`src/rtl/pid_pkg.sv`:
```
// Shared types and default sizing for the PID controller and its actuator stages.
package pid_pkg;

    localparam int D_WIDTH_DEF = 16;
    localparam int LIM_MAX_DEF = 4096;
    localparam int LIM_MIN_DEF = -4096;

    typedef enum logic [1:0] {
        OFF  = 2'd0,
        RUN  = 2'd1,
        DEAD = 2'd2
    } pwm_state_t;

    typedef struct packed {
        logic [D_WIDTH_DEF-1:0] mag;
        logic                   dir;
        logic                   sat;
    } pwm_cmd_t;

endpackage

```
`src/rtl/pwm_saturate.sv`:
```
// Combinational clip of a signed command into [LIM_MIN, LIM_MAX], split into magnitude, direction and clip flag.
module pwm_saturate #(
    parameter int D_WIDTH = pid_pkg::D_WIDTH_DEF,
    parameter int LIM_MAX = pid_pkg::LIM_MAX_DEF,
    parameter int LIM_MIN = pid_pkg::LIM_MIN_DEF
) (
    input  logic signed [D_WIDTH-1:0] i_cmd,
    input  logic                      i_prev_dir,
    output logic        [D_WIDTH-1:0] o_mag,
    output logic                      o_dir,
    output logic                      o_sat
);

    localparam logic signed [D_WIDTH-1:0] CLIP_MAX = D_WIDTH'(LIM_MAX);
    localparam logic signed [D_WIDTH-1:0] CLIP_MIN = D_WIDTH'(LIM_MIN);

    logic signed [D_WIDTH-1:0] w_clip;

    // A zero command carries no direction information, so the previous direction is kept.
    always_comb begin
        w_clip = i_cmd;
        o_sat  = 1'b0;
        if (i_cmd > CLIP_MAX) begin
            w_clip = CLIP_MAX;
            o_sat  = 1'b1;
        end else if (i_cmd < CLIP_MIN) begin
            w_clip = CLIP_MIN;
            o_sat  = 1'b1;
        end
        o_dir = (w_clip == '0) ? i_prev_dir : w_clip[D_WIDTH-1];
        o_mag = w_clip[D_WIDTH-1] ? $unsigned(-w_clip) : $unsigned(w_clip);
    end

endmodule

```
`src/rtl/pwm_bridge_out.sv`:
```
// Saturating edge-aligned PWM driver for an H-bridge; period_start paces the PID iterate_enable.
// Define PWM_DEADTIME_EN to build the DEAD blanking state that follows a direction reversal.
module pwm_bridge_out #(
    parameter int D_WIDTH  = pid_pkg::D_WIDTH_DEF,
    parameter int LIM_MAX  = pid_pkg::LIM_MAX_DEF,
    parameter int LIM_MIN  = pid_pkg::LIM_MIN_DEF,
    parameter int DEADTIME = 8
) (
    input  logic                      clk,
    input  logic                      rst,
    input  logic                      enable,
    input  logic signed [D_WIDTH-1:0] cmd,
    input  logic                      cmd_valid,
    output logic                      in_a,
    output logic                      in_b,
    output logic                      sat,
    output logic                      period_start
);

    import pid_pkg::*;

    localparam int CNT_W = $clog2(LIM_MAX);

    pwm_state_t         r_state;
    logic [CNT_W-1:0]   r_count;
    pwm_cmd_t           r_pend;
    pwm_cmd_t           r_app;
    logic               r_in_a;
    logic               r_in_b;
    logic               r_sat;
    logic               r_period_start;

    logic [D_WIDTH-1:0] w_sat_mag;
    logic               w_sat_dir;
    logic               w_sat_flag;
    pwm_cmd_t           w_pend_nxt;
    logic [D_WIDTH-1:0] w_count_ext;
    logic [CNT_W-1:0]   w_count_nxt;
    logic               w_boundary;
    logic               w_drive;

    pwm_saturate #(
        .D_WIDTH (D_WIDTH),
        .LIM_MAX (LIM_MAX),
        .LIM_MIN (LIM_MIN)
    ) u_saturate (
        .i_cmd      (cmd),
        .i_prev_dir (r_pend.dir),
        .o_mag      (w_sat_mag),
        .o_dir      (w_sat_dir),
        .o_sat      (w_sat_flag)
    );

    // Shadow value as it will be after this cycle, so a strobe on the boundary cycle is applied at once.
    always_comb begin
        w_pend_nxt = r_pend;
        if (cmd_valid) begin
            w_pend_nxt.mag = w_sat_mag;
            w_pend_nxt.dir = w_sat_dir;
            w_pend_nxt.sat = w_sat_flag;
        end
    end

    assign w_count_ext = D_WIDTH'(r_count);
    assign w_boundary  = (r_count == CNT_W'(LIM_MAX - 1));
    assign w_count_nxt = w_boundary ? '0 : r_count + CNT_W'(1);
    assign w_drive     = (w_count_ext < r_app.mag);

    // Outputs default low each cycle and are only raised by an active RUN period.
    always_ff @(posedge clk or posedge rst) begin
        if (rst) begin
            r_state        <= OFF;
            r_count        <= '0;
            r_pend         <= '0;
            r_app          <= '0;
            r_in_a         <= 1'b0;
            r_in_b         <= 1'b0;
            r_sat          <= 1'b0;
            r_period_start <= 1'b0;
        end else begin
            r_pend         <= w_pend_nxt;
            r_in_a         <= 1'b0;
            r_in_b         <= 1'b0;
            r_sat          <= 1'b0;
            r_period_start <= 1'b0;
            if (!enable) begin
                r_state <= OFF;
                r_count <= '0;
            end else begin
                case (r_state)
                    OFF: begin
                        r_state        <= RUN;
                        r_count        <= '0;
                        r_app          <= w_pend_nxt;
                        r_sat          <= w_pend_nxt.sat;
                        r_period_start <= 1'b1;
                    end
                    RUN: begin
                        r_in_a  <= w_drive & ~r_app.dir;
                        r_in_b  <= w_drive & r_app.dir;
                        r_sat   <= r_app.sat;
                        r_count <= w_count_nxt;
                        if (w_boundary) begin
                            r_app          <= w_pend_nxt;
                            r_sat          <= w_pend_nxt.sat;
                            r_period_start <= 1'b1;
`ifdef PWM_DEADTIME_EN
                            if ((w_pend_nxt.dir != r_app.dir) && (w_pend_nxt.mag != '0))
                                r_state <= DEAD;
`endif
                        end
                    end
`ifdef PWM_DEADTIME_EN
                    // Blanking shares the period counter, so it shortens the first period after reversal.
                    DEAD: begin
                        r_sat   <= r_app.sat;
                        r_count <= w_count_nxt;
                        if ((w_count_ext + D_WIDTH'(1)) >= D_WIDTH'(DEADTIME))
                            r_state <= RUN;
                    end
`endif
                    default: begin
                        r_state <= OFF;
                        r_count <= '0;
                        r_pend  <= '0;
                        r_app   <= '0;
                    end
                endcase
            end
        end
    end

    assign in_a         = r_in_a;
    assign in_b         = r_in_b;
    assign sat          = r_sat;
    assign period_start = r_period_start;

endmodule
```
`config.mk`:
```
export PLATFORM = asap7
export DESIGN_NAME = pwm_bridge_out
export DESIGN_NICKNAME = d
export VERILOG_FILES = /design/src/rtl/pid_pkg.sv /design/src/rtl/pwm_saturate.sv /design/src/rtl/pwm_bridge_out.sv
export SDC_FILE = /design/constraint.sdc
export NUM_CORES = 1
export LEC_CHECK = 0
export BUFFER_PORTS_ARGS = -buffer_cell BUFx2_ASAP7_75t_R
export CAP_MARGIN = 20
export CORE_ASPECT_RATIO = 1.2
export CORE_MARGIN = 1.2
export CORE_UTILIZATION = 23
export CORNER = BC
export DETAILED_ROUTE_END_ITERATION = 12
export GPL_ROUTABILITY_DRIVEN = 0
export GPL_TIMING_DRIVEN = 0
export PLACE_DENSITY_LB_ADDON = 0.12
export SETUP_SLACK_MARGIN = 15.0
export SLEW_MARGIN = 20
export SYNTH_ARGS = -nofsm -noshare
export SYNTH_HDL_FRONTEND = slang
export SYNTH_SLANG_ARGS = --single-unit
```
`constraint.sdc`:
```
# times in ps, capacitances in fF
create_clock -name clk -period 230 [get_ports clk]
set_input_delay 23 -clock clk [delete_from_list [all_inputs] [get_ports clk]]
set_output_delay 23 -clock clk [all_outputs]
set_load 10 [all_outputs]
```
`asap7_excerpts/config.mk`:
```
# From asap7/config.mk (excerpt)
# The design's config.mk overrides what is set with ?=.
export DONT_USE_CELLS          = *x1p*_ASAP7* *xp*_ASAP7*
export DONT_USE_CELLS          += SDF* ICG*
export IO_PLACER_H             ?= M4
export IO_PLACER_V             ?= M5
export PLACE_DENSITY ?= 0.60
export MIN_ROUTING_LAYER       ?= M2
export MIN_CLK_ROUTING_LAYER   ?= M4
export MAX_ROUTING_LAYER       ?= M7
```
`asap7_excerpts/tech.lef`:
```
# From asap7/lef/asap7_tech_1x_201209.lef (excerpt)
LAYER M1
  TYPE ROUTING ;
  DIRECTION VERTICAL ;
  PITCH 0.036 ;
  WIDTH 0.018 ;
END M1
LAYER M2
  TYPE ROUTING ;
  DIRECTION HORIZONTAL ;
  WIDTH 0.018 ;
  PITCH 0.045 0.036 ;
END M2
LAYER M3
  TYPE ROUTING ;
  DIRECTION VERTICAL ;
  PITCH 0.036 ;
  WIDTH 0.018 ;
END M3
LAYER M4
  TYPE ROUTING ;
  DIRECTION HORIZONTAL ;
  PITCH 0.048 ;
  WIDTH 0.024 ;
END M4
LAYER M5
  TYPE ROUTING ;
  DIRECTION VERTICAL ;
  PITCH 0.048 ;
  WIDTH 0.024 ;
END M5
LAYER M6
  TYPE ROUTING ;
  DIRECTION HORIZONTAL ;
  PITCH 0.064 ;
  WIDTH 0.032 ;
END M6
LAYER M7
  TYPE ROUTING ;
  DIRECTION VERTICAL ;
  PITCH 0.064 ;
  WIDTH 0.032 ;
  TYPE ROUTING ;
  DIRECTION VERTICAL ;
END M7
# From asap7/lef/asap7sc7p5t_28_R_1x_220121a.lef (excerpt)
SITE asap7sc7p5t
  CLASS CORE ;
  SIZE 0.054 BY 0.270 ;
END asap7sc7p5t
```
`asap7_excerpts/setRC.tcl`:
```
# From asap7/setRC.tcl (excerpt)
# kohm/um and fF/um, for estimates until the routed wires are extracted.
set_layer_rc -layer M2 -resistance 4.62311E-02 -capacitance 1.84542E-01
set_layer_rc -layer M3 -resistance 3.63251E-02 -capacitance 1.53955E-01
set_layer_rc -layer M4 -resistance 2.03083E-02 -capacitance 1.89434E-01
set_layer_rc -layer M5 -resistance 1.93005E-02 -capacitance 1.71593E-01
set_layer_rc -layer M6 -resistance 1.18619E-02 -capacitance 1.76146E-01
set_layer_rc -layer M7 -resistance 1.25311E-02 -capacitance 1.47030E-01
set_wire_rc -signal -resistance 3.23151E-02 -capacitance 1.73323E-01
set_wire_rc -clock -resistance 5.13971E-02 -capacitance 1.44549E-01
```
`asap7_excerpts/cells.lib`:
```
/* Parts of the Liberty data used for synthesis and timing (excerpt, values as in the source). It
   holds, for a selection of cell families, the type with the most total area after synthesis of run
   1. Some cells of the worst setup path after layout of run 1 are included. Delay tables are given
   for some arcs of that path, cut to the rows and columns near its slews and loads. Of an arc's
   conditions, only those that set its delay on the path are kept. All files have the units and
   conditions of the first. Everything else is left out. */
/* asap7/lib/NLDM/asap7sc7p5t_AO_RVT_FF_nldm_211120.lib.gz */
library (asap7sc7p5t_AO_RVT_FF_nldm_211120) {
  delay_model : table_lookup;
  capacitive_load_unit (1,ff);
  leakage_power_unit : "1pW";
  time_unit : "1ps";
  voltage_unit : "1V";
  input_threshold_pct_fall : 50;
  input_threshold_pct_rise : 50;
  nom_temperature : 0;
  nom_voltage : 0.77;
  output_threshold_pct_fall : 50;
  output_threshold_pct_rise : 50;
  slew_lower_threshold_pct_fall : 10;
  slew_lower_threshold_pct_rise : 10;
  slew_upper_threshold_pct_fall : 90;
  slew_upper_threshold_pct_rise : 90;
  operating_conditions (PVT_0P77V_0C) {
    process : 1;
    temperature : 0;
    voltage : 0.77;
  }
  lu_table_template (delay_template_7x7_x1) {
    variable_1 : input_net_transition;
    variable_2 : total_output_net_capacitance;
  }
  cell (AO21x1_ASAP7_75t_R) {
    area : 0.08748;
    leakage_power () {
      value : 82.0151;
    }
    pin (Y) {
      direction : output;
      function : "(A1 * A2) + (B)";
      max_capacitance : 46.08;
      timing () {
        related_pin : "B";
        timing_sense : positive_unate;
        timing_type : combinational;
        when : "(!A1 * A2)";
        cell_fall (delay_template_7x7_x1) {
          index_1 ("10, 20");
          index_2 ("0.72, 1.44");
          values ( \
            "16.1007, 18.2854", \
            "18.1893, 20.3957" \
          );
        }
      }
    }
    pin (A1) {
      direction : input;
      capacitance : 0.620008;
      rise_capacitance : 0.620008;
      fall_capacitance : 0.611597;
    }
    pin (A2) {
      direction : input;
      capacitance : 0.634173;
      rise_capacitance : 0.634173;
      fall_capacitance : 0.634001;
    }
    pin (B) {
      direction : input;
      capacitance : 0.634463;
      rise_capacitance : 0.626818;
      fall_capacitance : 0.634463;
    }
  }
}
/* asap7/lib/NLDM/asap7sc7p5t_INVBUF_RVT_FF_nldm_220122.lib.gz */
library (asap7sc7p5t_INVBUF_RVT_FF_nldm_211120) {
  lu_table_template (delay_template_7x7_x1) {
    variable_1 : input_net_transition;
    variable_2 : total_output_net_capacitance;
  }
  cell (BUFx6f_ASAP7_75t_R) {
    area : 0.1458;
    pin (Y) {
      direction : output;
      function : "A";
      max_capacitance : 184.32;
      timing () {
        related_pin : "A";
        timing_sense : positive_unate;
        timing_type : combinational;
        cell_rise (delay_template_7x7_x1) {
          index_1 ("20, 40");
          index_2 ("5.76, 11.52, 23.04");
          values ( \
            "17.0001, 19.9247, 25.3504", \
            "20.5212, 23.5191, 28.9429" \
          );
        }
      }
    }
    pin (A) {
      direction : input;
      capacitance : 1.33316;
      rise_capacitance : 1.33316;
      fall_capacitance : 1.32962;
    }
  }
  cell (INVx2_ASAP7_75t_R) {
    area : 0.05832;
    pin (Y) {
      direction : output;
      function : "!A";
      max_capacitance : 92.16;
      timing () {
        related_pin : "A";
        timing_sense : negative_unate;
        timing_type : combinational;
        cell_rise (delay_template_7x7_x1) {
          index_1 ("20, 40, 80");
          index_2 ("2.88, 5.76");
          values ( \
            "11.2629, 15.8389", \
            "14.9511, 21.1601", \
            "20.1642, 28.4331" \
          );
        }
      }
    }
    pin (A) {
      direction : input;
      capacitance : 1.32045;
      rise_capacitance : 1.31949;
      fall_capacitance : 1.32045;
    }
  }
}
/* asap7/lib/NLDM/asap7sc7p5t_OA_RVT_FF_nldm_211120.lib.gz */
library (asap7sc7p5t_OA_RVT_FF_nldm_211120) {
  lu_table_template (delay_template_7x7_x1) {
    variable_1 : input_net_transition;
    variable_2 : total_output_net_capacitance;
  }
  cell (OA21x2_ASAP7_75t_R) {
    area : 0.10206;
    leakage_power () {
      value : 118.393;
    }
    pin (Y) {
      direction : output;
      function : "(A1 * B) + (A2 * B)";
      max_capacitance : 92.16;
    }
    pin (A1) {
      direction : input;
      capacitance : 0.618357;
      rise_capacitance : 0.61012;
      fall_capacitance : 0.618357;
    }
    pin (A2) {
      direction : input;
      capacitance : 0.64849;
      rise_capacitance : 0.64849;
      fall_capacitance : 0.648421;
    }
    pin (B) {
      direction : input;
      capacitance : 0.636321;
      rise_capacitance : 0.636321;
      fall_capacitance : 0.629252;
    }
  }
  cell (OAI21x1_ASAP7_75t_R) {
    area : 0.11664;
    pin (Y) {
      direction : output;
      function : "(!A1 * !A2) + (!B)";
      max_capacitance : 46.08;
      timing () {
        related_pin : "A2";
        timing_sense : negative_unate;
        timing_type : combinational;
        cell_fall (delay_template_7x7_x1) {
          index_1 ("5, 10, 20");
          index_2 ("2.88, 5.76");
          values ( \
            "10.5357, 16.291", \
            "11.5487, 17.3292", \
            "13.3661, 19.3591" \
          );
        }
      }
    }
    pin (A1) {
      direction : input;
      capacitance : 1.23921;
      rise_capacitance : 1.23921;
      fall_capacitance : 1.22492;
    }
    pin (A2) {
      direction : input;
      capacitance : 1.07892;
      rise_capacitance : 1.07761;
      fall_capacitance : 1.07892;
    }
    pin (B) {
      direction : input;
      capacitance : 1.37889;
      rise_capacitance : 1.37827;
      fall_capacitance : 1.37889;
    }
  }
}
/* asap7/lib/NLDM/asap7sc7p5t_SIMPLE_RVT_FF_nldm_211120.lib.gz */
library (asap7sc7p5t_SIMPLE_RVT_FF_nldm_250407) {
  lu_table_template (delay_template_7x7) {
    variable_1 : input_net_transition;
    variable_2 : total_output_net_capacitance;
  }
  cell (NAND2x1_ASAP7_75t_R) {
    area : 0.08748;
    cell_leakage_power : 73.0228;
    leakage_power () {
      value : 73.0228;
    }
    pin (Y) {
      direction : output;
      function : "(!A) + (!B)";
      max_capacitance : 46.08;
    }
    pin (A) {
      direction : input;
      capacitance : 1.07898;
      rise_capacitance : 1.07898;
      fall_capacitance : 1.04531;
    }
    pin (B) {
      direction : input;
      capacitance : 1.08055;
      rise_capacitance : 1.07894;
      fall_capacitance : 1.08055;
    }
  }
  cell (NOR2x2_ASAP7_75t_R) {
    area : 0.1458;
    pin (Y) {
      direction : output;
      function : "(!A * !B)";
      max_capacitance : 92.16;
      timing () {
        related_pin : "B";
        timing_sense : negative_unate;
        timing_type : combinational;
        cell_rise (delay_template_7x7) {
          index_1 ("20, 40");
          index_2 ("1.44, 2.88");
          values ( \
            "9.25752, 12.0381", \
            "11.6423, 15.2468" \
          );
        }
      }
    }
    pin (A) {
      direction : input;
      capacitance : 2.10831;
      rise_capacitance : 2.03878;
      fall_capacitance : 2.10831;
    }
    pin (B) {
      direction : input;
      capacitance : 2.22658;
      rise_capacitance : 2.22658;
      fall_capacitance : 2.22236;
    }
  }
  cell (OR5x1_ASAP7_75t_R) {
    area : 0.11664;
    pin (Y) {
      direction : output;
      function : "(A) + (B) + (C) + (D) + (E)";
      max_capacitance : 46.08;
      timing () {
        related_pin : "E";
        timing_sense : positive_unate;
        timing_type : combinational;
        cell_fall (delay_template_7x7) {
          index_1 ("20, 40");
          index_2 ("1.44, 2.88, 5.76");
          values ( \
            "36.968, 42.1233, 50.6051", \
            "39.3605, 44.5211, 53.0345" \
          );
        }
      }
    }
    pin (A) {
      direction : input;
      capacitance : 0.56734;
      rise_capacitance : 0.56734;
      fall_capacitance : 0.565436;
    }
    pin (B) {
      direction : input;
      capacitance : 0.522478;
      rise_capacitance : 0.511084;
      fall_capacitance : 0.522478;
    }
    pin (C) {
      direction : input;
      capacitance : 0.520474;
      rise_capacitance : 0.508527;
      fall_capacitance : 0.520474;
    }
    pin (D) {
      direction : input;
      capacitance : 0.52088;
      rise_capacitance : 0.508005;
      fall_capacitance : 0.52088;
    }
    pin (E) {
      direction : input;
      capacitance : 0.561649;
      rise_capacitance : 0.547954;
      fall_capacitance : 0.561649;
    }
  }
  cell (XNOR2x2_ASAP7_75t_R) {
    area : 0.16038;
    cell_leakage_power : 154.365;
    leakage_power () {
      value : 154.365;
    }
    pin (Y) {
      direction : output;
      function : "(A * B) + (!A * !B)";
      max_capacitance : 92.16;
    }
    pin (A) {
      direction : input;
      capacitance : 1.08224;
      rise_capacitance : 1.07583;
      fall_capacitance : 1.08224;
    }
    pin (B) {
      direction : input;
      capacitance : 1.01434;
      rise_capacitance : 1.01434;
      fall_capacitance : 0.918217;
    }
  }
}
/* asap7/lib/NLDM/asap7sc7p5t_SEQ_RVT_FF_nldm_220123.lib */
library (asap7sc7p5t_SEQ_RVT_FF_nldm_220123) {
  lu_table_template (delay_template_7x7) {
    variable_1 : input_net_transition;
    variable_2 : total_output_net_capacitance;
  }
  cell (DFFASRHQNx1_ASAP7_75t_R) {
    area : 0.37908;
    leakage_power () {
      value : 190.671;
    }
    pin (QN) {
      direction : output;
      function : "IQN";
      max_capacitance : 46.08;
      timing () {
        related_pin : "CLK";
        timing_sense : non_unate;
        timing_type : rising_edge;
        cell_fall (delay_template_7x7) {
          index_1 ("20, 40");
          index_2 ("0.72, 1.44, 2.88, 5.76");
          values ( \
            "40.8568, 44.7739, 51.0991, 60.73", \
            "45.0069, 48.9207, 55.2367, 64.8754" \
          );
        }
      }
    }
    pin (CLK) {
      direction : input;
      capacitance : 0.503152;
      rise_capacitance : 0.503152;
      fall_capacitance : 0.502958;
    }
    pin (D) {
      direction : input;
      capacitance : 0.623429;
      rise_capacitance : 0.623429;
      fall_capacitance : 0.620511;
    }
    pin (RESETN) {
      direction : input;
      capacitance : 0.802909;
      rise_capacitance : 0.802909;
      fall_capacitance : 0.800303;
    }
    pin (SETN) {
      direction : input;
      capacitance : 1.16446;
      rise_capacitance : 1.16211;
      fall_capacitance : 1.16446;
    }
    ff (IQN,IQNN) {
      clear : "!SETN";
      clocked_on : "CLK";
      next_state : "!D";
      preset : "!RESETN";
    }
  }
}
```
== The excerpt's cells in the synthesized netlist of run 1 ==
{| class="wikitable"
|+ Cells by type
! cell !! number !! area of all instances (um2)
|-
| DFFASRHQNx1 || 53 || 20.091
|-
| OA21x2 || 24 || 2.449
|-
| NAND2x1 || 21 || 1.837
|-
| XNOR2x2 || 10 || 1.604
|-
| OAI21x1 || 13 || 1.516
|-
| AO21x1 || 15 || 1.312
|-
| BUFx6f || 2 || 0.292
|-
| OR5x1 || 2 || 0.233
|-
| NOR2x2 || 1 || 0.146
|-
| INVx2 || 1 || 0.058
|-
| other types (20) || 128 || 11.066
|-
| all cells || 270 || 40.605
|}

== Cell delays on the worst setup path of the routed design of run 1 ==
With extracted wires. A load is pins plus wire; the timer also models wire resistance, so a delay can differ from the table's value at that load.

* Path kind: reg-to-reg
* Clock arrival at the launching flip-flop: 44.8 ps

{| class="wikitable"
|+ Arcs
! cell !! timing arc !! edges !! wire delay to the input (ps) !! input transition (ps) !! load capacitance (fF) !! cell delay (ps) !! arrival at the output (ps)
|-
| DFFASRHQNx1 || CLK->QN || rise->fall || 0.0 || 22.3 || 1.65 || 46.1 || 90.9
|-
| OR5x1 || E->Y || fall->fall || 0.3 || 20.6 || 2.02 || 39.0 || 130.1
|-
| OR4x1 || A->Y || fall->fall || 0.3 || 18.8 || 1.77 || 29.0 || 159.4
|-
| OR4x1 || A->Y || fall->fall || 0.2 || 16.1 || 3.04 || 32.3 || 191.8
|-
| NOR2x2 || B->Y || fall->rise || 0.2 || 22.5 || 2.42 || 11.3 || 203.4
|-
| OAI21x1 || A2->Y || rise->fall || 0.5 || 14.9 || 5.43 || 17.3 || 221.2
|-
| INVx2 || A->Y || fall->rise || 0.6 || 31.3 || 4.71 || 16.7 || 238.5
|-
| BUFx6f || A->Y || rise->rise || 0.2 || 22.3 || 6.40 || 17.5 || 256.2
|-
| NOR2x1 || B->Y || rise->fall || 0.7 || 10.6 || 0.74 || 7.2 || 264.2
|-
| AO21x1 || B->Y || fall->fall || 0.1 || 11.5 || 0.75 || 16.5 || 280.7
|}

* Arrival time: 280.8 ps
* Required time: 271.6 ps
* Path slack: -9.2 ps

==> results of run 1 <==
==> final cells by class <==
type / instances / area (µm²) / share of cell area
clock buffers: 7 / 0.919 / 0.0180
repair buffers: 41 / 3.73 / 0.0732
multi-input cells: 181 / 18.7 / 0.366
plain buffers: 9 / 0.875 / 0.0172
well taps: 106 / 3.09 / 0.0606
tie cells: 53 / 2.32 / 0.0455
clock inverters: 1 / 0.102 / 0.00200
flip-flops and latches: 53 / 20.1 / 0.394
inverters: 26 / 1.17 / 0.0229
==> worst min path at each step <==
stage | from | cells after the start | to | slack (ps)
6_report | cmd[1] | 4 | r_pend[3]$_DFF_PP0_ | 3
4_1_cts | enable | 3 | sat$_DFF_PP0_ | 3
3_5_place_dp | r_pend[4]$_DFF_PP0_ | 1 | r_pend[4]$_DFF_PP0_ | 36
5_1_grt | cmd[1] | 4 | r_pend[3]$_DFF_PP0_ | 2
3_3_place_gp | r_pend[6]$_DFF_PP0_ | 1 | r_pend[6]$_DFF_PP0_ | 37
2_1_floorplan | enable | 1 | r_count[1]$_DFF_PP0_ | 22
==> logic make-up after synthesis <==
family	after synthesis	synth area share
AOI/OAI and AO/OA	67	0.179
xor gates and xnor gates	13	0.0513
adders and majority gates	1	0.00323
buffers and inverters	35	0.0485
DFF	53	0.495
other	1	0.00108
and+or+nand+nor	100	0.222
==> routing by layer <==
layer,vias to the layer above,GRT usage
M6,0,0
M1,1059,-
M3,70,0.0882
M2,1514,0.0901
M7,-,0
M4,10,0.0141
M5,0,0.0144
==> flip-flops by register name, summed over array words and instances, names as in the netlist <==
signal,flops
in_a,1
in_b,1
period_start,1
r_app,18
r_count,12
r_pend,18
r_state,1
sat,1
==> critical path: stages (launching register included) <==
cell and delay [ps]:
DFFASRHQNx1 46, OR5x1 39, OR4x1 29, OR4x1 32, NOR2x2 11, OAI21x1 17
INVx2 17, BUFx6f 17, NOR2x1 7, AO21x1 17
==> Yosys cell counts, types with 4 or more instances <==
cell / count
XNOR2x2: 10
OAI21x1: 13
DFFASRHQNx1: 53
AOI21x1: 4
AND2x2: 13
INVx1: 25
OR3x1: 14
OA21x2: 24
OR4x1: 8
NOR2x1: 11
AO21x1: 15
OR2x2: 13
BUFx2: 6
NAND2x1: 21
AND3x1: 14
==> power breakdown <==
group / leakage [nW] / switching (W) / internal (W) / total [W]
combinational: 18.4 / 0.0000844 / 0.0000790 / 0.000163
sequential: 5.79 / 0.0000179 / 0.000275 / 0.000293
clock: 0.843 / 0.000118 / 0.000105 / 0.000223
total: 25.1 / 0.000220 / 0.000459 / 0.000679
==> metrics by stage <==
step / util / TNS, ps / std cells / hold WS (ps) / area, µm²
after floorplan: - / -515 / 322 / 22.3 / 42.9
after global placement: 0.276 / -1035 / 450 / 36.6 / 47.6
after detailed placement: 0.279 / -1014 / 452 / 36.5 / 48.1
after CTS: 0.294 / -173 / 476 / 2.73 / 50.7
after global routing: 0.296 / -268 / 477 / 1.78 / 51.0
final: 0.296 / -137 / 477 / 3.47 / 51.0
==> repair_timing <==
action | in CTS | in global routing
endpoints found under the setup margin | 22 | 21
hold buffers | 4 | 0
endpoints found under the hold margin | 23 | 0
cloned | 0 | 1
setup buffers | 12 | 0
resized for setup | 5 | 5
pin swaps | 4 | 4
==> results.md, run 1 <==
- Crit path launch: r_count[4]$_DFF_PP0_
- Crit start category: flip-flop
- Synth area leader: DFFASRHQNx1
- M3 wire len: 428 µm
- Reg2reg start: r_count[4]$_DFF_PP0_
- DR iter-0 viols: 31
- Dpl ws: -59.1 ps
- Io pins: 24
- Yosys top cell area share: 0.495
- Leakage Power: 25.1 nW
- Final WL: 822 µm
- Arrival @ worst endpoint: 281 ps
- Worst Setup EP: r_app[16]$_DFFE_PP0P_
- Initial core utilization: 0.236
- Max Slew Vio Count: 0
- DRC Markers: 0
- Yosys warns: 1
- CTS tree: built
- Clk buf depth: 2
- Final ANT Viol Nets: 0
- Max layer used: M5
- Outcome: complete, but fails checks
- Share of layout cells above drive strength 1: 0.356
- Clk_skew: 3.59 ps
- Via count: 2653
- Die span in x: 14.5 µm
- Drt first pass iters: 2
- GR Overflow Total: 0
- Die H: 17.0 µm
- Filler Cells Inserted: 850
- Register area share after synthesis: 0.495
- # setup viols final: 18
- M2 Wirelength: 333 µm
- Syn-to-layout area delta: 25.5%
- CP required: 272 ps
- RR Endpoint: r_app[16]$_DFFE_PP0P_
- Seq cells post-synth: 53
- Core ar.: 172 µm²
- CTS H-tree depth: 2
- Worst Hold Class: in -> reg
- R2r setup slk: -9 ps
- Pwr per Cell Area: 13300 nW/µm²
- # clock sinks: 53
- Failing checks: negative setup slack
- Port bufs: 22
- Final worst slack: -9.24 ps
- Largest net degree at the start of global routing: 20
- Row cnt: 53
- Routed len/inst: 1.72 µm
- R2R cell count: 9
- Total global-route track usage: 0.0425
- Fmax: 4180 MHz
- Worst-path clk slew: 24 ps
- Max transition margin: 0.776
- Via-to-Cell Ratio: 5.56
- Max VDD drop: 0.00281 V
- Top_reg_cell synth: DFFASRHQNx1
- N_diodes: 0
- RSZ-0062 raised after global routing: true
- Final nets: 390
- Worst skew pair latency: 46 ps
- Fin crit period: 239 ps
- Synth Cell Area: 40.6 µm²
- Most frequent cells in the layout: DFFASRHQNx1 (53), TIEHIx1 (53), BUFx2 (32), INVx1 (24), OA21x2 (24)
- HPWL after detailed placement: 608 µm
- Final worst path period share: 1.04
- Root Buffer: BUFx4
- Die area: 246 µm²
- Netlist cell types: 30
- Crit. End Element: flip-flop
- Asr flop ratio synth: 1.00
- CP Max Fanout: 6
- Ranking of synthesized cells by area: DFFASRHQNx1 (49%), OA21x2 (6.0%), NAND2x1 (4.5%)
- PnR Total Power: 0.000679 W
- Synth Instances: 270
- Post-synthesis area per instance: 0.150 µm²
- Final Hold Fails: 0
- CTS Buf Count: 5
- Total of max-cap violations: 0
- Vias in the first global route: 2569
- Worst-Margin Slew: 71.8 ps
- DR WL M4: 43 µm
- First-pass GRT wire length: 1300 µm
- Crit path kind: reg -> reg
(Power assumes the default switching activity.)
==> run 2: changes to the inputs <==
--- a/config.mk
+++ b/config.mk
@@ -15,5 +15,6 @@
 export GPL_ROUTABILITY_DRIVEN = 0
 export GPL_TIMING_DRIVEN = 0
-export PLACE_DENSITY_LB_ADDON = 0.12
+export PLACE_DENSITY_LB_ADDON = 0.05
+export REMOVE_ABC_BUFFERS = 1
 export SETUP_SLACK_MARGIN = 15.0
 export SLEW_MARGIN = 20
==> constraint.sdc (replaced) <==
# times in ps, capacitances in fF
create_clock -name clk -period 230 [get_ports clk]
set_input_delay 23 -clock clk [delete_from_list [all_inputs] [get_ports clk]]
set_output_delay 23 -clock clk [all_outputs]
set_load 2 [all_outputs]
==> run 2 against run 1 <==
  * The run still ends with negative setup slack unresolved
  * First-iteration DRC count is 13% lower
  * Core utilization is 0.33 points lower
  * Clock skew is 0.88 ps lower
  * Sequential share of layout area is 0.44 points higher
  * Wire length is 1.8% lower
  * Sequential power hardly changed
  * Critical path depth is 1 lower
  * Combinational power is 7% lower
  * Final cell count is 1.0% lower
  * Non-clock buffer count is 6 lower
  * Critical endpoint is now r_app[2]$_DFFE_PP0P_
  * Largest power group unchanged
  * Highest routed layer unchanged
==> results.md, run 2 (same netlist as run 1, synthesis figures left out) <==
- Final worst slack: -14.6 ps (-5.40 ps)
- PnR Total Power: 0.000676 W (-0.43%)
- Total of max-cap violations: 0 (unchanged)
- Max transition margin: 0.693 (-0.0824)
- Fmax: 4090 MHz (-2.2%)
- Final ANT Viol Nets: 0 (unchanged)
- Port bufs: 23 (+4.5%)
- First-pass GRT wire length: 1300 µm (-0.61%)
- Reg2reg start: r_count[0]$_DFF_PP0_
- DR iter-0 viols: 27 (-13%)
- RR Endpoint: r_app[2]$_DFFE_PP0P_
- Drt first pass iters: 4 (+2)
- M3 wire len: 412 µm (-3.7%)
- GR Overflow Total: 0 (unchanged)
- Crit. End Element: flip-flop
- DR WL M4: 35 µm (-19%)
- Clk_skew: 2.72 ps (-0.879 ps)
- Hold Path Origin: cmd[1]
- CTS H-tree depth: 2 (unchanged)
- Leakage Power: 24.6 nW (-2.0%)
- Via-to-Cell Ratio: 5.48 (-1.5%)
- Final worst path period share: 1.06 (+0.0235)
- Row cnt: 53 (unchanged)
- Arrival @ worst endpoint: 277 ps (-4 ps)
- Pwr per Cell Area: 13400 nW/µm² (+0.69%)
- N_diodes: 0 (unchanged)
- Syn-to-layout area delta: 24.1%
- Clk buf depth: 2 (unchanged)
- Initial core utilization: 0.236 (unchanged)
- Max VDD drop: 0.00428 V (+52%)
- Total global-route track usage: 0.0424 (-0.000158)
- Final Hold Fails: 0 (unchanged)
- Final WL: 807 µm (-1.8%)
- CP required: 263 ps (-9 ps)
- CTS Buf Count: 5 (unchanged)
- Largest registers: r_app (18), r_pend (18), r_count (12)
- RSZ-0062 raised after global routing: true
- Final core occ: 0.292 (-0.00330)
- # setup viols final: 19 (+1)
- Worst-path clk slew: 22 ps (about the same)
- R2r setup slk: -15 ps (-5 ps)
- Routed len/inst: 1.71 µm (-0.78%)
- HPWL after detailed placement: 572 µm (-6.0%)
- Most frequent cells in the layout: DFFASRHQNx1 (53), TIEHIx1 (53), BUFx2 (26), INVx1 (24), OA21x2 (24)
- Io pins: 24 (unchanged)
- Share of layout cells above drive strength 1: 0.344 (-0.0115)
- Worst skew pair latency: 45 ps (about the same)
- R2R cell count: 8 (-1)
- Failing checks: negative setup slack
- Root Buffer: BUFx4
- Dpl ws: -123 ps (-64.3 ps)
- M2 Wirelength: 341 µm (+2.4%)
- Crit path kind: reg -> reg
- Hold endpoint: r_pend[3]$_DFF_PP0_
- Largest net degree at the start of global routing: 29 (+45%)
- DRC Markers: 0 (unchanged)
- Die H: 17.0 µm (unchanged)
- Outcome: complete, but fails checks
- Worst hold stages: 4 (unchanged)
- Worst-Margin Slew: 98.1 ps (+26.4 ps)
- Max Slew Vio Count: 0 (unchanged)
- Crit start category: flip-flop
- Worst Hold Class: in -> reg
- Post-route setup TNS: -226 ps (-88.4 ps)
- # clock sinks: 53 (unchanged)
- CTS tree: built
- Vias in the first global route: 2476 (-3.6%)
- Fin crit period: 245 ps (+5.40 ps)
- Die area: 246 µm² (unchanged)
- Max layer used: M5
- Die span in x: 14.5 µm (unchanged)
- Core ar.: 172 µm² (unchanged)
- Final nets: 385 (-1.3%)
- Via count: 2585 (-2.6%)
- CP Max Fanout: 9 (+3)
==> run 2: layout make-up <==
class,instances,area [µm²]
Fill cell,822,122
Sequential cell,53,20.1
Multi-Input combinational cell,182,18.7
Timing Repair Buffer,44,3.88
Tap cell,106,3.09
Tie cell,53,2.32
Inverter,26,1.18
Clock buffer,8,1.09
==> run 2: through the flow <==
step           instances  instance area, µm²  hold slack [ps]
4_1_cts              471                50.1             3.12
6_report             472                50.4             4.09
2_1_floorplan        313                42.1             13.0
3_3_place_gp         442                46.8             30.0
5_1_grt              472                50.4             3.71
3_5_place_dp         443                47.2             29.9
==> run 2: worst max-delay path by stage <==
stage | from | endpoint | slack, ps
2_1_floorplan | r_count[1]$_DFF_PP0_ | r_app[2]$_DFFE_PP0P_ | -75
3_3_place_gp | r_count[0]$_DFF_PP0_ | r_app[2]$_DFFE_PP0P_ | -127
3_5_place_dp | r_count[0]$_DFF_PP0_ | r_app[2]$_DFFE_PP0P_ | -123
4_1_cts | r_count[0]$_DFF_PP0_ | r_app[8]$_DFFE_PP0P_ | -19
5_1_grt | r_count[0]$_DFF_PP0_ | r_app[2]$_DFFE_PP0P_ | -24
6_report | r_count[0]$_DFF_PP0_ | r_app[2]$_DFFE_PP0P_ | -15
==> run 2: routing by layer <==
metal | vias to the layer above | track usage
M7 | - | 0
M6 | 0 | 0
M5 | 0 | 0.0132
M4 | 10 | 0.0136
M3 | 53 | 0.0865
M2 | 1471 | 0.0928
M1 | 1051 | -
==> run 2: power by group <==
group / switching (W) / internal (W)
combinational: 0.0000770 / 0.0000737
sequential: 0.0000166 / 0.000275
clock: 0.000113 / 0.000121
total: 0.000207 / 0.000469
==> run 2: critical path, stage by stage, from the launching register on <==
cell and delay (ps):
DFFASRHQNx1 47, OR5x1 38, OR4x2 32, OR4x1 32, NOR2x2 14, OAI21x1 19, INVx3 12, BUFx6f 16
OA21x2 17
==> run 2: what timing repair did <==
| item | CTS | global route |
|---|---|---|
| pin swaps | 4 | 2 |
| setup endpoints to repair | 22 | 21 |
| hold endpoints to repair | 28 | 0 |
| setup buffers | 16 | 1 |
| cloned | 1 | 0 |
| hold buffers | 3 | 0 |
| resized for setup | 4 | 3 |
==> run 3: changes to the inputs <==
- BUFFER_PORTS_ARGS: -buffer_cell BUFx2_ASAP7_75t_R -> -buffer_cell BUFx4_ASAP7_75t_R
==> run 3 against run 2 <==
  * The flow still finishes with violations (negative setup slack)
  * Register-to-register slack lost 9 ps
  * Design area grew 1.2%
  * Sequential power about the same
  * Core utilization is 0.36 points higher
  * Wire length increased by 0.99%
  * Final cell count fell by 0.21%
  * Clock skew about the same
  * First-iteration DRC count increased by 81%
  * Clock power decreased by 16%
  * Hold slack worse by 1.6 ps
  * Worst setup slack worse by 9.4 ps
  * Global-route usage rose by 0.085 points
==> results.md, run 3 (same netlist as run 1, synthesis figures left out) <==
- PnR Total Power: 0.000648 W (-4.2%)
- Arrival @ worst endpoint: 288 ps (+10 ps)
- Max Slew Vio Count: 0 (unchanged)
- Most frequent cells in the layout: DFFASRHQNx1 (53), TIEHIx1 (53), BUFx4 (28), INVx1 (24), OA21x2 (24)
- Worst-path clk slew: 22 ps (about the same)
- Routed len/inst: 1.73 µm (+1.2%)
- Syn-to-layout area delta: 25.6%
- CP Max Fanout: 9 (unchanged)
- Final ANT Viol Nets: 0 (unchanged)
- Largest net degree at the start of global routing: 29 (unchanged)
- CP bufs+invs: 2 (unchanged)
- Fin crit period: 254 ps (+9.41 ps)
- Reg2reg start: r_count[3]$_DFF_PP0_
- Final core occ: 0.296 (+0.00355)
- Crit. End Element: flip-flop
- Die H: 17.0 µm (unchanged)
- Reg area: 20.1 µm² (unchanged)
- Failing checks: negative setup slack
- Total of max-cap violations: 0 (unchanged)
- CTS Buf Count: 5 (unchanged)
- Outcome: complete, but fails checks
- Row cnt: 53 (unchanged)
- Post-route setup TNS: -408 ps (-182 ps)
- Cell family with most CP delay: simple AND/OR/NAND/NOR gates
- Worst Hold Class: in -> reg
- Max VDD drop: 0.00320 V (-25%)
- DR iter-0 viols: 49 (+81%)
- Pwr per Cell Area: 12700 nW/µm² (-5.4%)
- Fmax: 3940 MHz (-3.7%)
- Die area: 246 µm² (unchanged)
- Filler Cells Inserted: 841 (+2.3%)
- Share of layout cells above drive strength 1: 0.353 (+0.00916)
- Crit start category: flip-flop
- Via-to-Cell Ratio: 5.52 (+0.72%)
- Total global-route track usage: 0.0432 (+0.000847)
- Largest registers: r_app (18), r_pend (18), r_count (12)
- GR Overflow Total: 0 (unchanged)
- Final instance area: 51.0 µm² (+1.2%)
- Max stage delay on crit path: 46 ps (about the same)
- Clk buf depth: 2 (unchanged)
- Worst-Margin Slew: 97.7 ps (-0.436 ps)
- Final nets: 384 (-0.26%)
- Top Usage Layer GRT: M2
- Core ar.: 172 µm² (unchanged)
- Final worst path period share: 1.10 (+0.0409)
- CTS H-tree depth: 2 (unchanged)
- First-pass GRT wire length: 1310 µm (+1.1%)
- RSZ-0062 raised after global routing: true
- Clk_skew: 2.75 ps (+0.0343 ps)
- M4 Use GR: 0.0162 (+0.00256)
- Grt M3 use: 0.0871 (+0.000618)
- Final WL: 815 µm (+0.99%)
- Min Hold Slack: 2.52 ps (-1.58 ps)
- Initial core utilization: 0.236 (unchanged)
- # clock sinks: 53 (unchanged)
- Final Hold Fails: 0 (unchanged)
- Die span in x: 14.5 µm (unchanged)
- Hold Path Origin: cmd_valid
- Multi-input gate area: 19.0 µm² (+1.2%)
- Port bufs: 23 (unchanged)
- Max transition margin: 0.695 (+0.00136)
- DP Area: 47.8 µm² (+1.4%)
- Slowest stage cell, crit path: DFFASRHQNx1
- Io pins: 24 (unchanged)
- Drt first pass iters: 2 (-2)
- CTS tree: built
- N_diodes: 0 (unchanged)
- Vias in the first global route: 2500 (+0.97%)
- CP cell instances: OR5x1 > OR4x2 > OR4x1 > NOR2x2 > OAI21x1 > INVx3 > BUFx6f > OA21x2
- M2 Track Usage GR: 0.0932 (+0.000413)
- Crit path launch: r_count[3]$_DFF_PP0_
- Final worst slack: -24.1 ps (-9.41 ps)
- Via count: 2598 (+0.50%)
- # setup viols final: 19 (unchanged)
- Crit path kind: reg -> reg
- CP required: 263 ps (about the same)
- Root Buffer: BUFx4
- Leakage Power: 25.2 nW (+2.7%)
- Worst skew pair latency: 46 ps (about the same)
- HPWL after detailed placement: 581 µm (+1.7%)
- DRC Markers: 0 (unchanged)
-- run 3: repair_timing --
action / in CTS / in global routing
hold buffers: 2 / 1
gates resized for setup: 7 / 3
pin swaps: 5 / 2
setup buffers: 15 / 1
gates cloned: 1 / 0
endpoints found under the hold margin: 4 / 1
setup endpoints to repair: 22 / 22
-- run 3: layer usage --
metal / vias to the layer above / wire length [µm]
M6: 0 / 0
M1: 1049 / -
M2: 1487 / 349
M4: 13 / 34
M5: 0 / 19
M7: - / 0
M3: 49 / 412
-- run 3: stage by stage --
stage | std cells | worst slack (ps)
finish | 471 | -24.1
global route | 471 | -34.3
CTS | 469 | -29.3
detailed placement | 443 | -125
global placement | 442 | -126
floorplan | 313 | -74.7
-- run 3: layout make-up --
class,instances,area share
clock buffer,7,0.0149
clock inverter,1,0.00143
inverter,26,0.0231
multi-input combinational,182,0.372
sequential,53,0.394
tap,106,0.0606
tie,53,0.0454
timing repair buffer,43,0.0886
-- run 3: path summary, 6_finish.rpt --
check                      cells past startpoint                    to  slack (ps)
setup / recovery                               8  r_app[5]$_DFFE_PP0P_         -24
hold / removal                                 2  r_pend[17]$_DFF_PP0_           3
setup reg to reg                               8  r_app[5]$_DFFE_PP0P_         -24
hold reg to reg                                1  r_pend[14]$_DFF_PP0_          36
max in group asynchronous                      4  r_app[7]$_DFFE_PP0P_         157
min in group asynchronous                      3        in_b$_DFF_PP0_          12
-- run 3: worst register-to-register path: stages (launching register included) --
cell and delay, ps:
DFFASRHQNx1 46, OR5x1 45, OR4x2 35, OR4x1 32, NOR2x2 14, OAI21x1 21, INVx3 14, BUFx6f 16
OA21x2 20
-- run 3: where the power goes --
| part | total (W) | internal, W | switching [W] |
|---|---|---|---|
| combinational | 0.000159 | 0.0000808 | 0.0000779 |
| sequential | 0.000293 | 0.000275 | 0.0000177 |
| clock | 0.000196 | 0.0000800 | 0.000116 |
| total | 0.000648 | 0.000436 | 0.000212 |
